==> config.mk <==
export PLATFORM = asap7
export DESIGN_NAME = hyperbus_phy_ctrl
export DESIGN_NICKNAME = d
export VERILOG_FILES = /design/src/rtl/hyperbus_phy_ctrl.sv
export SDC_FILE = /design/constraint.sdc
export NUM_CORES = 1
export LEC_CHECK = 0
export ABC_AREA = 1
export BUFFER_PORTS_ARGS = -buffer_cell BUFx2_ASAP7_75t_R
export CAP_MARGIN = 20
export CORE_MARGIN = 3
export CORE_UTILIZATION = 40
export CORNER = WC
export DETAILED_ROUTE_END_ITERATION = 10
export PLACE_DENSITY_LB_ADDON = 0.25
export REMOVE_ABC_BUFFERS = 1
export SKIP_LAST_GASP = 1
export SYNTH_ARGS = -nofsm -noshare
export SYNTH_HDL_FRONTEND = slang
export SYNTH_SLANG_ARGS = --single-unit
==> constraint.sdc <==
# times in ps, capacitances in fF
create_clock -name hbus_clk -period 1111 [get_ports hbus_clk]
set_input_delay 166.65 -clock hbus_clk [delete_from_list [all_inputs] [get_ports hbus_clk]]
set_output_delay 166.65 -clock hbus_clk [all_outputs]
set_load 5 [all_outputs]
==> src/rtl/hyperbus_phy_ctrl.sv <==
// HyperBus transaction engine: turns single 16-bit read/write requests into
// CS#/CA/latency/data/recovery sequences on registered HyperBus pin outputs.
module hyperbus_phy_ctrl #(
    parameter int HBUS_ADDR_WIDTH = 32,
    parameter int HBUS_DATA_WIDTH = 16,
    parameter int LATENCY         = 6,
    parameter int TRWR            = 4,
    parameter int RD_TIMEOUT      = 64
) (
    input  logic                       hbus_clk,
    input  logic                       hbus_rst_n,
    input  logic [HBUS_ADDR_WIDTH-1:0] hbus_adr_i,
    input  logic [HBUS_DATA_WIDTH-1:0] hbus_dat_i,
    output logic [HBUS_DATA_WIDTH-1:0] hbus_dat_o,
    input  logic                       hbus_rrq,
    input  logic                       hbus_wrq,
    output logic                       hbus_ready,
    output logic                       hbus_valid,
    output logic                       hbus_busy,
    output logic                       hbus_err,
    output logic                       hb_cs_n,
    output logic                       hb_ck,
    output logic [7:0]                 hb_dq_o,
    output logic                       hb_dq_oe,
    input  logic [7:0]                 hb_dq_i,
    output logic                       hb_rwds_o,
    output logic                       hb_rwds_oe,
    input  logic                       hb_rwds_i
);

    typedef enum logic [2:0] {S_IDLE, S_CA, S_LAT, S_WDATA, S_RDATA, S_RECOV} state_t;

    localparam logic [15:0] LAT_1X  = 16'(2 * LATENCY - 4);
    localparam logic [15:0] LAT_2X  = 16'(4 * LATENCY - 4);
    localparam logic [15:0] TRWR_M1 = 16'(TRWR - 1);
    localparam logic [15:0] RD_TO   = 16'(RD_TIMEOUT);

    function automatic logic [47:0] ca_word(input logic rd, input logic [31:0] wa);
        ca_word = {rd, 1'b0, 1'b1, wa[31:3], 13'd0, wa[2:0]};
    endfunction

    state_t                     state_q, state_d;
    logic [15:0]                cnt_q, cnt_d;
    logic [HBUS_ADDR_WIDTH-2:0] wadr_q, wadr_d;
    logic [HBUS_DATA_WIDTH-1:0] wdat_q, wdat_d;
    logic                       rd_q, rd_d;
    logic                       lat2x_q, lat2x_d;
    logic                       rwds_prev_q, rwds_prev_d;
    logic [7:0]                 byte_hi_q, byte_hi_d;
    logic                       got_hi_q, got_hi_d;
    logic                       cs_n_q, cs_n_d;
    logic                       ck_q, ck_d;
    logic [7:0]                 dq_o_q, dq_o_d;
    logic                       dq_oe_q, dq_oe_d;
    logic                       rwds_o_q, rwds_o_d;
    logic                       rwds_oe_q, rwds_oe_d;
    logic                       ready_q, ready_d;
    logic                       busy_q, busy_d;
    logic                       valid_q, valid_d;
    logic                       err_q, err_d;
    logic [HBUS_DATA_WIDTH-1:0] dat_o_q, dat_o_d;

    logic [31:0] wa_s;
    logic [47:0] ca_s;
    logic [7:0]  ca_byte_s;
    logic [15:0] lat_len_s;
    logic        accept_s;
    logic        rwds_edge_s;
    logic        unused_s;

    assign unused_s = hbus_adr_i[0];

    // CA word for the latched request and the byte selected by the phase counter
    always_comb begin
        wa_s      = 32'(wadr_q);
        ca_s      = ca_word(rd_q, wa_s);
        ca_byte_s = 8'd0;
        case (cnt_q[2:0])
            3'd0:    ca_byte_s = ca_s[47:40];
            3'd1:    ca_byte_s = ca_s[39:32];
            3'd2:    ca_byte_s = ca_s[31:24];
            3'd3:    ca_byte_s = ca_s[23:16];
            3'd4:    ca_byte_s = ca_s[15:8];
            3'd5:    ca_byte_s = ca_s[7:0];
            default: ca_byte_s = 8'd0;
        endcase
    end

    assign lat_len_s   = lat2x_q ? LAT_2X : LAT_1X;
    assign accept_s    = (hbus_rrq | hbus_wrq) & ready_q;
    assign rwds_edge_s = hb_rwds_i ^ rwds_prev_q;

    // Next-state and next-output logic; pin outputs lag the state by one cycle
    always_comb begin
        state_d     = state_q;
        cnt_d       = cnt_q + 16'd1;
        wadr_d      = wadr_q;
        wdat_d      = wdat_q;
        rd_d        = rd_q;
        lat2x_d     = lat2x_q;
        rwds_prev_d = hb_rwds_i;
        byte_hi_d   = byte_hi_q;
        got_hi_d    = got_hi_q;
        cs_n_d      = 1'b1;
        ck_d        = 1'b0;
        dq_o_d      = 8'd0;
        dq_oe_d     = 1'b0;
        rwds_o_d    = 1'b0;
        rwds_oe_d   = 1'b0;
        ready_d     = 1'b0;
        busy_d      = 1'b1;
        valid_d     = 1'b0;
        err_d       = 1'b0;
        dat_o_d     = dat_o_q;
        case (state_q)
            S_IDLE: begin
                cnt_d    = 16'd0;
                got_hi_d = 1'b0;
                if (accept_s) begin
                    wadr_d  = hbus_adr_i[HBUS_ADDR_WIDTH-1:1];
                    wdat_d  = hbus_dat_i;
                    rd_d    = hbus_rrq;
                    state_d = S_CA;
                end else begin
                    ready_d = 1'b1;
                    busy_d  = 1'b0;
                end
            end
            S_CA: begin
                cs_n_d  = 1'b0;
                dq_oe_d = 1'b1;
                dq_o_d  = ca_byte_s;
                ck_d    = (cnt_q == 16'd0) ? 1'b0 : ~ck_q;
                // cnt 3 is the cycle in which CA byte 2 is on the pins
                if (cnt_q == 16'd3) begin
                    lat2x_d = hb_rwds_i;
                end else begin
                    lat2x_d = lat2x_q;
                end
                if (cnt_q == 16'd5) begin
                    state_d = S_LAT;
                    cnt_d   = 16'd0;
                end else begin
                    state_d = S_CA;
                end
            end
            S_LAT: begin
                cs_n_d = 1'b0;
                ck_d   = ~ck_q;
                if (cnt_q == lat_len_s - 16'd1) begin
                    state_d = rd_q ? S_RDATA : S_WDATA;
                    cnt_d   = 16'd0;
                end else begin
                    state_d = S_LAT;
                end
            end
            S_WDATA: begin
                cs_n_d    = 1'b0;
                ck_d      = ~ck_q;
                dq_oe_d   = 1'b1;
                rwds_oe_d = 1'b1;
                if (cnt_q == 16'd0) begin
                    dq_o_d  = wdat_q[15:8];
                    state_d = S_WDATA;
                end else begin
                    dq_o_d  = wdat_q[7:0];
                    state_d = S_RECOV;
                    cnt_d   = 16'd0;
                end
            end
            S_RDATA: begin
                cs_n_d = 1'b0;
                ck_d   = ~ck_q;
                if (rwds_edge_s && got_hi_q) begin
                    dat_o_d = {byte_hi_q, hb_dq_i};
                    valid_d = 1'b1;
                    state_d = S_RECOV;
                    cnt_d   = 16'd0;
                end else if (cnt_q >= RD_TO) begin
                    err_d   = 1'b1;
                    state_d = S_RECOV;
                    cnt_d   = 16'd0;
                end else if (rwds_edge_s) begin
                    byte_hi_d = hb_dq_i;
                    got_hi_d  = 1'b1;
                end else begin
                    state_d = S_RDATA;
                end
            end
            S_RECOV: begin
                if (cnt_q == TRWR_M1) begin
                    state_d = S_IDLE;
                    cnt_d   = 16'd0;
                end else begin
                    state_d = S_RECOV;
                end
            end
            default: begin
                state_d = S_IDLE;
                cnt_d   = 16'd0;
            end
        endcase
    end

    // State, datapath and registered output flops
    always_ff @(posedge hbus_clk or negedge hbus_rst_n) begin
        if (!hbus_rst_n) begin
            state_q     <= S_IDLE;
            cnt_q       <= 16'd0;
            wadr_q      <= '0;
            wdat_q      <= '0;
            rd_q        <= 1'b0;
            lat2x_q     <= 1'b0;
            rwds_prev_q <= 1'b0;
            byte_hi_q   <= 8'd0;
            got_hi_q    <= 1'b0;
            cs_n_q      <= 1'b1;
            ck_q        <= 1'b0;
            dq_o_q      <= 8'd0;
            dq_oe_q     <= 1'b0;
            rwds_o_q    <= 1'b0;
            rwds_oe_q   <= 1'b0;
            ready_q     <= 1'b1;
            busy_q      <= 1'b0;
            valid_q     <= 1'b0;
            err_q       <= 1'b0;
            dat_o_q     <= '0;
        end else begin
            state_q     <= state_d;
            cnt_q       <= cnt_d;
            wadr_q      <= wadr_d;
            wdat_q      <= wdat_d;
            rd_q        <= rd_d;
            lat2x_q     <= lat2x_d;
            rwds_prev_q <= rwds_prev_d;
            byte_hi_q   <= byte_hi_d;
            got_hi_q    <= got_hi_d;
            cs_n_q      <= cs_n_d;
            ck_q        <= ck_d;
            dq_o_q      <= dq_o_d;
            dq_oe_q     <= dq_oe_d;
            rwds_o_q    <= rwds_o_d;
            rwds_oe_q   <= rwds_oe_d;
            ready_q     <= ready_d;
            busy_q      <= busy_d;
            valid_q     <= valid_d;
            err_q       <= err_d;
            dat_o_q     <= dat_o_d;
        end
    end

    assign hb_cs_n    = cs_n_q;
    assign hb_ck      = ck_q;
    assign hb_dq_o    = dq_o_q;
    assign hb_dq_oe   = dq_oe_q;
    assign hb_rwds_o  = rwds_o_q;
    assign hb_rwds_oe = rwds_oe_q;
    assign hbus_ready = ready_q;
    assign hbus_busy  = busy_q;
    assign hbus_valid = valid_q;
    assign hbus_err   = err_q;
    assign hbus_dat_o = dat_o_q;

endmodule

Yosys cells after proc, flatten, opt, wreduce, memory -nomap -nowiden
Index checks and enable logic that the tools add are counted.
- add/sub/neg operators: 2
- $mul: 0
- div/mod/pow operators: 0
- $lt $le $gt $ge: 1
- equality and inequality tests: 17
- shift operators: 0
- mux-type cells: 39
- bitwise gates (word level): 6
- reductions and logical operators: 14
- operator list (operator ; number):
    $mux W16 ; 6
    $pmux W16 S5 ; 1
    $pmux W8 S5 ; 1
    $mux W3 ; 8
    $pmux W3 S6 ; 1
    $add A16 B1 Y16 const B ; 1
    $eq A16 B16 Y1 ; 1
    $eq A16 B2 Y1 const B ; 1
    $eq A16 B3 Y1 const B ; 1
    $ge A16 B7 Y1 const B ; 1
    $logic_not A16 Y1 ; 1
    $mux W1 ; 16
    $pmux W8 S2 ; 1
    $eq A3 B2 Y1 const B ; 4
    $eq A3 B3 Y1 const B ; 3
    $mux W8 ; 1
    $ne A2 B2 Y1 const B ; 4
    $reduce_and A2 Y1 ; 4
    $reduce_and A4 Y1 ; 2
    $eq A3 B1 Y1 const B ; 2
    $logic_not A3 Y1 ; 2
    $sub A5 B1 Y6 const B ; 1
    $mux W5 ; 1
    $ne A4 B4 Y1 const B ; 1
    other kinds (11) ; 14
- bits in registers: 110
- bits in latches: 0
- memory bits (writable): 0
- ROM bits: 0
- input port bits: 61
- output and inout port bits: 33
- logic and storage cells: 98
- memories kept: 0

Depth between registers and ports, before layout
Gate-level depths: netlist of run 1.
- depth after elaboration: 5
- gate-level depth with buffers: 10
- gate-level depth less buffers: 9

Worst setup path after synthesis of run 1
Ideal clock, no wire load.
- path kind: input-to-reg
- start point: in hb_rwds_i
- end point: reg cnt_q[10]
- setup time: 34.9 ps
- data arrival time: 460.9 ps
- data required time: 1076.1 ps
- path slack: 615.2 ps
- cell stages on the path: 9
- path buffers: 1
- cell sequence: XNOR2x2 > NAND2x1 > NAND2x1 > NOR2x2 > NOR2x1 > NAND2x2 > NOR2x2 > BUFx12f > NOR2x2
- word-level cells in the longest chain between the ends: 4
- RTL lines (what ; RTL line ; text):
    from (decl) ; 28 ; input logic hb_rwds_i
    $xor A1 B1 Y1 ; 91 ; assign rwds_edge_s = hb_rwds_i ^ rwds_prev_q;
    $logic_and A1 B1 Y1 ; 174 ; if (rwds_edge_s && got_hi_q) begin
    $mux W16 ; 174 ;
    $pmux W16 S5 ; 115 ; case (state_q)
    net cnt_d[10] ; 43 ; logic [15:0] cnt_q, cnt_d;
    to (signal assigned) ; 230 ; cnt_q <= cnt_d;
    to (decl) ; 43 ;
The timed path passes the listed nets, and every way through them passes these cells.
A chain may end at the register's enable or synchronous reset.

Final worst setup path of run 1
- start point: reg cnt_q[2]
- end point: reg cnt_q[13]
- word-level cells in the longest chain between the ends: 4
- elaborated cells between the ends (all ways): 13
- those cells by class: add/sub (1); order compare (1); eq/ne (3); mux (7); reduce/logical (1)
- RTL lines (what ; RTL line ; text):
    $add A16 B1 Y16 or $ge A16 B7 Y1 (tied branches) ; 96, 179 ;
    $mux W16 ; 179 ; end else if (cnt_q >= RD_TO) begin
    $mux W16 ; 174 ;
    $pmux W16 S5 (*) ; 115 ;
    net cnt_d[13] ; 43 ;
The timed path passes the listed nets; every way through them passes the cells marked *.

==> results.ini, run 1 <==
[synthesis]
synth_top_area_share_pct=51.0
ys_types=28
ys_seq_area_share_pct=51.0
ys_dominant_reg_cell=DFFASRHQNx1
yosysWarnings=1
synth.avg_cell_area_sq_um=0.144
synth_area_sq_um=81.7
async_flop_share_pct=100
synthTopCellsByArea=DFFASRHQNx1, NOR2x1, AO21x1
synth_top_cell_by_area=DFFASRHQNx1
ys_ff_latch=110
postSynthCellCount=568

[min_path]
holdPathEnd=rwds_prev_q
holdCritPathClass=in -> reg
min-delay-start=hb_rwds_i
holdPathStages=1

[floorplan]
fp-row-count=52
core_area_sq_um=200
die_area_sq_um=412
die_y_um=20.3
initial_utilization_pct=40.8
die_w_um=20.3
ioPinCount=94

[routing]
drc=0
dr.pass1.iters=4
num_vias=5236
wl_mm=1.66
via_per_inst=6.03
drt_iter0_drc=163
wl_per_cell_um=1.91
antenna_left=0

[timing]
holdWs_ps=71.6
setup_violations=0
relSlewSlack_pct=1.54
min_period_ps=612
finClkSkew_ps=8.29
clock.fmax_mhz=1630
rsz0062_at_grt=false
setup-tns-final_ps=0
fin_crit_sh_pct=55.1
hold_violations=0
worst_pin_slew_ps=315
slew_viol_final=0

[cts]
postCtsSetupRepairBufs=0
path_clk_slew_ps=47
clock_path_buffers=2
clk_latency_ps=100
cts_hold_buf=0
cts.sink_count=110
cts-root-buf=BUFx4
numCtsBuffers=9
cts_resized=0
htree_num_levels=3
cts_tree=done

[worst_setup_path]
path_depth=7
slowest_stage=DFFASRHQNx1
worstPathArrival_ps=697
crit_family=simple AND/OR/NAND/NOR gates
reg2reg_from=cnt_q[2]
reg2reg_depth=7
endpoint_kind=flop
startpoint=cnt_q[2]
reg2reg_to=cnt_q[13]
path_buf_inv=1
critical_path.cell_chain=INVx1, AND3x1, NAND2x1, OAI21x1, NAND2x2, NOR2x2, NOR2x1
max_stage_delay_ps=157
crit_path_start_kind=flop
cp.required_ps=1197
critPathKind=reg -> reg
worstPathMaxFanout=15
regToRegSetupSlack_ps=499

[pwr]
power_density_mw_per_mm2=3810
vdd_drop_max_v=0.00113
leakage_nw=872

[global_route]
track_usage_pct=4.91
grt_max_degree=97
first_global_vias=4919
grt_pass1_wl_mm=2.61
grt_overflow=0

[cells_and_area]
multiInputGateArea_sq_um=34.4
syn_to_final_growth_pct=18.0
drive_gt1_share_pct=22.1
nets=821
register_area_sq_um=41.7
diodes=0
fillers=1056

[placed_design]
dp_hpwl_mm=1.24
place.gp.congestion=0.549
io_buffers=91

[run]
cap_violations=0

[outcome]
outcome=completed

## Yosys cell counts (all sizes together) (8+ instances only)
cell type  number
DFFASRHQN     110
BUF            22
NAND2          35
AND3           22
NOR2          120
AO21           83
OAI21          16
INV            84
AND2           13
OA21            8
XOR2           10
## through the flow
stage,utilization (%),area [sq um],instances,worst slack (ps),power (mW)
floorplan,-,84.6,655,503,0.295
global placement,47.3,94.6,853,502,0.321
detailed placement,47.3,94.6,853,496,0.323
CTS,48.2,96.5,869,501,0.370
global route,48.2,96.5,869,470,0.384
finish,48.2,96.5,869,499,0.367
## worst reg2reg max path, delay by kind of cell (launching register included)
family / cells / stage delay [ps]
compound gates: 1 / 32
buf+inv: 1 / 122
flops: 1 / 157
simple gates: 5 / 288
## how the worst max path moves through the flow
| stage | end | slack (ps) |
|---|---|---|
| 2_1_floorplan | state_q[0] | 503 |
| 3_3_place_gp | cnt_q[15] | 502 |
| 4_1_cts | cnt_q[13] | 501 |
| 5_1_grt | cnt_q[13] | 470 |
| 6_report | cnt_q[13] | 499 |
| 3_5_place_dp | cnt_q[13] | 496 |
## cell families (layout without fill, tap and decap cells)
group,Yosys count,count (layout),synth area share [%]
xor+xnor,13,13,2.55
simple gates,215,215,25.1
compound gates,122,122,14.4
flops,110,110,51.0
other cells,2,111,0.107
buf+inv,106,194,6.83
## cell type report
class	instances	share of cell area (%)
clock inverter	4	0.574
sequential	110	43.2
tie	111	5.03
timing repair buffer	94	7.24
tap	104	3.14
inverter	84	3.85
clock buffer	12	1.31
multi-input combinational	350	35.6
## layout by cell type, fill, tap and decap left out, drive strengths merged
cell       count
AOI22          2
BUF          106
XOR2          10
AND3          22
AOI21          7
NAND3          5
OR4            5
CKINVDC        1
NOR2         120
OR2            5
DFFASRHQN    110
NAND2         35
INV           87
OA21           8
TIELO          1
XNOR2          3
OR3            7
AO21          83
NOR3           3
AO32           6
AND2          13
TIEHI        110
OAI21         16
## layer usage
layer	GRT usage, %	routed length, um	up-vias
M4	1.66	142	74
M1	-	-	2055
M5	3.08	145	2
M6	0	0	0
M3	8.62	721	235
M7	0	0	-
M2	10.9	649	2870
## sequential cells by signal (all words and copies together), names as in the netlist
name / count
hb_dq_o: 8
got_hi_q: 1
cnt_q: 16
rd_q: 1
hbus_valid: 1
hb_dq_oe: 1
hb_ck: 1
hbus_dat_o: 16
lat2x_q: 1
hbus_ready: 1
state_q: 3
hb_cs_n: 1
hbus_busy: 1
byte_hi_q: 8
wdat_q: 16
hb_rwds_oe: 1
hbus_err: 1
rwds_prev_q: 1
wadr_q: 31
## report_power, final
group | leakage (nW) | switching, mW | internal [mW]
logic | 592 | 0.0984 | 0.0707
clock network | 26.4 | 0.0297 | 0.0173
registers | 253 | 0.0233 | 0.127
Note: power is estimated with default switching activity, not from simulation.
==> run 2, diff against run 1 <==
- clock period: 1111 -> 580 ps (I/O delays scaled with it)
==> run 2 against run 1 <==
  * Clock skew up 0.66 ps
  * Combinational power rose by 95%
  * Critical path depth grew 1
  * Largest power group unchanged
  * Maximum frequency up 16%
  * Count of clock-buffer cells in the layout grew 1
  * Flip-flop and latch count stayed put
  * Largest cell class unchanged
  * Via count increased by 1.2%
  * Die area unchanged
  * Non-clock buffer count is 14 higher
==> results.ini, run 2 (same netlist as run 1, synthesis figures left out) <==
[outcome]
outcome=completed

[floorplan]
die_w_um=20.3  ; unchanged
core_area_sq_um=200  ; unchanged
die_area_sq_um=412  ; unchanged
die_y_um=20.3  ; unchanged
fp-row-count=52  ; unchanged
initial_utilization_pct=40.8  ; unchanged
ioPinCount=94  ; unchanged

[placed_design]
placed_area_sq_um=95.4  ; +0.85%
dp_hpwl_mm=1.28  ; +2.7%
place.gp.congestion=0.551  ; +0.38%
io_buffers=91  ; unchanged

[global_route]
track_usage_pct=4.90  ; -0.0098 points
first_global_vias=4993  ; +1.5%
grt_max_degree=66  ; -32%
grt_overflow=0  ; unchanged
grt_pass1_wl_mm=2.61  ; about the same

[timing]
setup_violations=0  ; unchanged
rsz0062_at_grt=false
setup-tns-final_ps=0  ; unchanged
clock.fmax_mhz=1890  ; +16%
min_period_ps=529  ; -82.3 ps
worst_pin_slew_ps=267  ; -47.9 ps
relSlewSlack_pct=16.5  ; +15 points
finClkSkew_ps=8.95  ; +0.658 ps
fin_crit_sh_pct=91.3  ; +36 points
hold_violations=0  ; unchanged
slew_viol_final=0  ; unchanged

[routing]
route.m3.wl_um=692  ; -4.0%
dr_wl_m4_um=156  ; +9.9%
wl_m2_um=646  ; -0.46%
dr.pass1.iters=4  ; unchanged
num_vias=5297  ; +1.2%
drc=0  ; unchanged
wl_per_cell_um=1.88  ; -1.5%
drt_iter0_drc=126  ; -23%
via_per_inst=6.00  ; -0.44%
wl_mm=1.66  ; +0.12%
antenna_left=0  ; unchanged

[cts]
numCtsBuffers=9  ; unchanged
path_clk_slew_ps=51  ; +4 ps
clk_latency_ps=101  ; about the same
postCtsSetupRepairBufs=0  ; unchanged
cts_tree=done
cts.sink_count=110  ; unchanged
cts-root-buf=BUFx4
htree_num_levels=3  ; unchanged
clock_path_buffers=2  ; unchanged

[cells_and_area]
stdcell_area_sq_um=97.6  ; +1.2%
final_cell_mix=DFFASRHQNx1, TIEHIx1, NOR2x1
drive_gt1_share_pct=23.5  ; +1.4 points
fillers=1068  ; +1.1%
syn_to_final_growth_pct=19.5
nets=835  ; +1.7%
register_area_sq_um=41.7  ; unchanged
regMostFlops=wadr_q
largest_reg_flops=31  ; unchanged
fin_util_pct=48.8  ; +0.59 points
multiInputGateArea_sq_um=34.4  ; unchanged
diodes=0  ; unchanged

[worst_setup_path]
endpoint_kind=flop
regToRegSetupSlack_ps=51  ; -449 ps
crit_path_start_kind=flop
worstPathArrival_ps=616  ; -81 ps
critPathKind=reg -> reg
cp.required_ps=667  ; -530 ps
worstPathMaxFanout=15  ; unchanged

[min_path]
holdCritPathClass=in -> async

[pwr]
vdd_drop_max_v=0.00200  ; +78%
power_density_mw_per_mm2=7320  ; +92%
leakage_nw=902  ; +3.5%
p_total_mw=0.715  ; +95%

[run]
cap_violations=0  ; unchanged

-- run 2: changes by cell type in the layout (fill, tap and decap cells not counted) --
cell,delta
BUFx8,+3
BUFx10,-1
CKINVDCx5p33,-1
BUFx6f,+2
BUFx2,+11
INVx3,-2
INVx6,+2
-- run 2: worst paths after layout --
path	from	depth (start not counted)	endpoint
min reg2reg	byte_hi_q[6]	2	hbus_dat_o[14]
min	hbus_rst_n	1	wdat_q[14]
max in group asynchronous	hbus_rst_n	2	cnt_q[8]
max	cnt_q[0]	8	cnt_q[14]
max reg2reg	cnt_q[0]	8	cnt_q[14]
min in group hbus_clk	hbus_adr_i[12]	2	wadr_q[11]
-- run 2: worst max-delay path, cell delays in order, from the launching register on --
cell and delay (ps):
DFFASRHQNx1 139, NOR2x2 61, INVx2 47, NOR3x1 26, NAND2x1 27, OAI21x1 25
OAI21x1 32, NOR2x2 98, NOR2x1 51
-- run 2: power breakdown --
| group | switching [mW] | internal (mW) |
|---|---|---|
| registers | 0.0433 | 0.243 |
| clock network | 0.0575 | 0.0397 |
| logic | 0.192 | 0.138 |
-- run 2: layout make-up --
| type | count | area share (%) |
|---|---|---|
| clock inverter | 3 | 0.329 |
| clock buffer | 13 | 1.55 |
| tie | 111 | 4.97 |
| sequential | 110 | 42.7 |
| tap | 104 | 3.11 |
| inverter | 84 | 3.81 |
| multi-input combinational | 350 | 35.2 |
| timing repair buffer | 108 | 8.35 |
-- run 2: per-layer routing --
layer	GRT usage [%]	vias to the layer above	part of all wire, %
M1	-	2083	-
M2	11.1	2894	39
M3	8.15	254	42
M4	1.73	66	9.4
M5	3.40	0	10
M6	0	0	0
M7	0	-	0
-- run 2: per-stage QoR --
stage          instances  hold slack (ps)  worst slack, ps
5_1_grt              883            0.498             22.3
6_report             883             2.98             50.7
3_5_place_dp         862              101             46.3
3_3_place_gp         862              101             50.0
4_1_cts              879             4.75             54.3
2_1_floorplan        655             44.2             15.5
-- run 2: repair_timing --
| item | CTS | global route |
|---|---|---|
| hold buffers | 1 | 4 |
| hold endpoints to repair | 1 | 4 |
| endpoints found under the setup margin | 0 | 0 |
| gates resized for setup | 0 | 0 |
==> run 3, diff against run 2 <==
- BUFFER_PORTS_ARGS: -buffer_cell BUFx2_ASAP7_75t_R -> unset
- DONT_BUFFER_PORTS: unset -> 1
==> run 3 against run 2 <==
  * Maximum frequency rose by 0.55%
  * Non-clock buffer count shrank 36
  * Sequential power hardly changed
  * Worst setup slack improved by 2.9 ps
  * Final cell count down 4.2%
  * Global-route usage shrank 0.13 points
  * Sequential share of layout area rose by 1.1 points
  * Critical path depth unchanged
  * Design area shrank 2.6%
  * Largest power group unchanged
==> results.ini, run 3 (same netlist as run 1, synthesis figures left out) <==
[outcome]
outcome=completed

[routing]
num_vias=5136  ; -3.0%
drc=0  ; unchanged
wl_mm=1.62  ; -2.3%
topRoutingLayerUsed=M5
wl_per_cell_um=1.92  ; +2.0%
drt_iter0_drc=156  ; +24%
route.m3.wl_um=725  ; +4.8%
antenna_left=0  ; unchanged
via_per_inst=6.07  ; +1.2%
dr.pass1.iters=4  ; unchanged
dr_wl_m4_um=152  ; -2.6%
wl_m2_um=627  ; -2.9%

[floorplan]
core_area_sq_um=200  ; unchanged
die_y_um=20.3  ; unchanged
die_area_sq_um=412  ; unchanged
fp-row-count=52  ; unchanged
ioPinCount=94  ; unchanged
die_w_um=20.3  ; unchanged
initial_utilization_pct=40.8  ; unchanged

[cts]
htree_num_levels=3  ; unchanged
path_clk_slew_ps=50  ; about the same
cts-root-buf=BUFx4
cts.sink_count=110  ; unchanged
cts_tree=done
numCtsBuffers=9  ; unchanged
clk_latency_ps=98  ; -3 ps
postCtsSetupRepairBufs=0  ; unchanged
clock_path_buffers=2  ; unchanged

[pwr]
leakage_nw=850  ; -5.8%
power_switching_mw=0.290  ; -1.0%
swShare_pct=41.4  ; +0.44 points
intPower_mw=0.409  ; -2.8%
combPwrFrac_pct=45.7  ; -0.6 points
p_seq_share_pct=40.7  ; +0.6 points
clockPowerShare_pct=13.5  ; about the same
vdd_drop_max_v=0.00259  ; +29%
power_density_mw_per_mm2=7360  ; +0.51%

[cells_and_area]
syn_to_final_growth_pct=16.4
largest_reg_flops=31  ; unchanged
nets=799  ; -4.3%
fin_util_pct=47.5  ; -1.2 points
diodes=0  ; unchanged
drive_gt1_share_pct=19.7  ; -3.8 points
regMostFlops=wadr_q
final_cell_mix=DFFASRHQNx1, TIEHIx1, NOR2x1

[placed_design]
dp_hpwl_mm=1.21  ; -5.2%
io_buffers=0  ; -100%
dp_slack_ps=62.2  ; +15.9 ps
place.gp.congestion=0.544  ; -1.3%

[worst_setup_path]
reg2reg_depth=8  ; unchanged
critical_path.cell_chain=NOR2x2, INVx2, NOR3x1, NAND2x1, OAI21x1, OAI21x1, NOR2x2, NOR2x1
critPathKind=reg -> reg
endpoint_kind=flop
cp.required_ps=666  ; about the same
worstPathMaxFanout=15  ; unchanged
max_stage_delay_ps=133  ; -6 ps
worstPathArrival_ps=612  ; -4 ps
crit_path_start_kind=flop
slowest_stage=DFFASRHQNx1

[timing]
holdWs_ps=8.38  ; +5.39 ps
slew_viol_final=0  ; unchanged
hold_violations=0  ; unchanged
rsz0062_at_grt=false
setup-tns-final_ps=0  ; unchanged
fin_crit_sh_pct=90.8  ; -0.50 points
layout_setup_ws_ps=53.5  ; +2.88 ps
relSlewSlack_pct=4.23  ; -12 points
clock.fmax_mhz=1900  ; +0.55%
setup_violations=0  ; unchanged
min_period_ps=526  ; -2.88 ps
finClkSkew_ps=8.46  ; -0.483 ps
worst_pin_slew_ps=306  ; +39.3 ps

[global_route]
grt_pass1_wl_mm=2.54  ; -2.6%
grt_max_degree=111  ; +68%
first_global_vias=4887  ; -2.1%
grt_overflow=0  ; unchanged
track_usage_pct=4.77  ; -0.13 points

[min_path]
holdPathStages=2
holdCritPathClass=in -> reg

[run]
cap_violations=0  ; unchanged

[run 3: changes by cell type in the layout (fill, tap and decap cells not counted), sizes merged]
cell and delta:
BUF -38, CKINVDC +1
[run 3: per-stage QoR]
step / cells / area, sq um / power, mW
4_1_cts: 843 / 94.9 / 0.705
5_1_grt: 846 / 95.1 / 0.731
2_1_floorplan: 655 / 84.6 / 0.564
3_5_place_dp: 769 / 88.6 / 0.602
6_report: 846 / 95.1 / 0.700
3_3_place_gp: 769 / 88.6 / 0.600
[run 3: cell type report]
cell class              count  area (sq um)
repair buffers             72          5.54
well taps                 104          3.03
flip-flops and latches    110          41.7
fillers                   996           105
inverters                  84          3.72
clock buffers              11          1.30
clock inverters             4         0.656
multi-input cells         350          34.4
tie cells                 111          4.86
[run 3: final timing paths]
| path | to | from | slack [ps] |
|---|---|---|---|
| max in group asynchronous | wadr_q[20] | hbus_rst_n | 439 |
| worst min register to register | hbus_dat_o[14] | byte_hi_q[6] | 97 |
| worst min-delay path | wadr_q[19] | hbus_adr_i[20] | 8 |
| min in group asynchronous | wdat_q[14] | hbus_rst_n | 26 |
| worst max register to register | cnt_q[15] | cnt_q[1] | 54 |
| worst max-delay path | cnt_q[15] | cnt_q[1] | 54 |
[run 3: critical path, delay by kind of cell, from the launching register on]
family          cells  cell delay (ps)
compound gates      2               57
flops               1              133
simple gates        5              263
buf+inv             1               50
[run 3: routing by layer]
metal / up-vias / GRT usage (%)
M1: 2010 / -
M2: 2830 / 10.5
M3: 235 / 8.60
M4: 61 / 1.88
M5: 0 / 2.50
M6: 0 / 0
M7: - / 0
[run 3: what timing repair did]
item,CTS,global route
endpoints found under the hold margin,176,2
hold buffers,59,3
setup endpoints to repair,0,0
[run 3: power by group through the flow]
stage	clock network, mW	registers [mW]	logic [mW]
6_report	0.0949	0.285	0.320
5_1_grt	0.102	0.289	0.340
4_1_cts	0.0972	0.285	0.323
3_5_place_dp	0	0.290	0.312
3_3_place_gp	0	0.290	0.310
2_1_floorplan	0	0.287	0.277
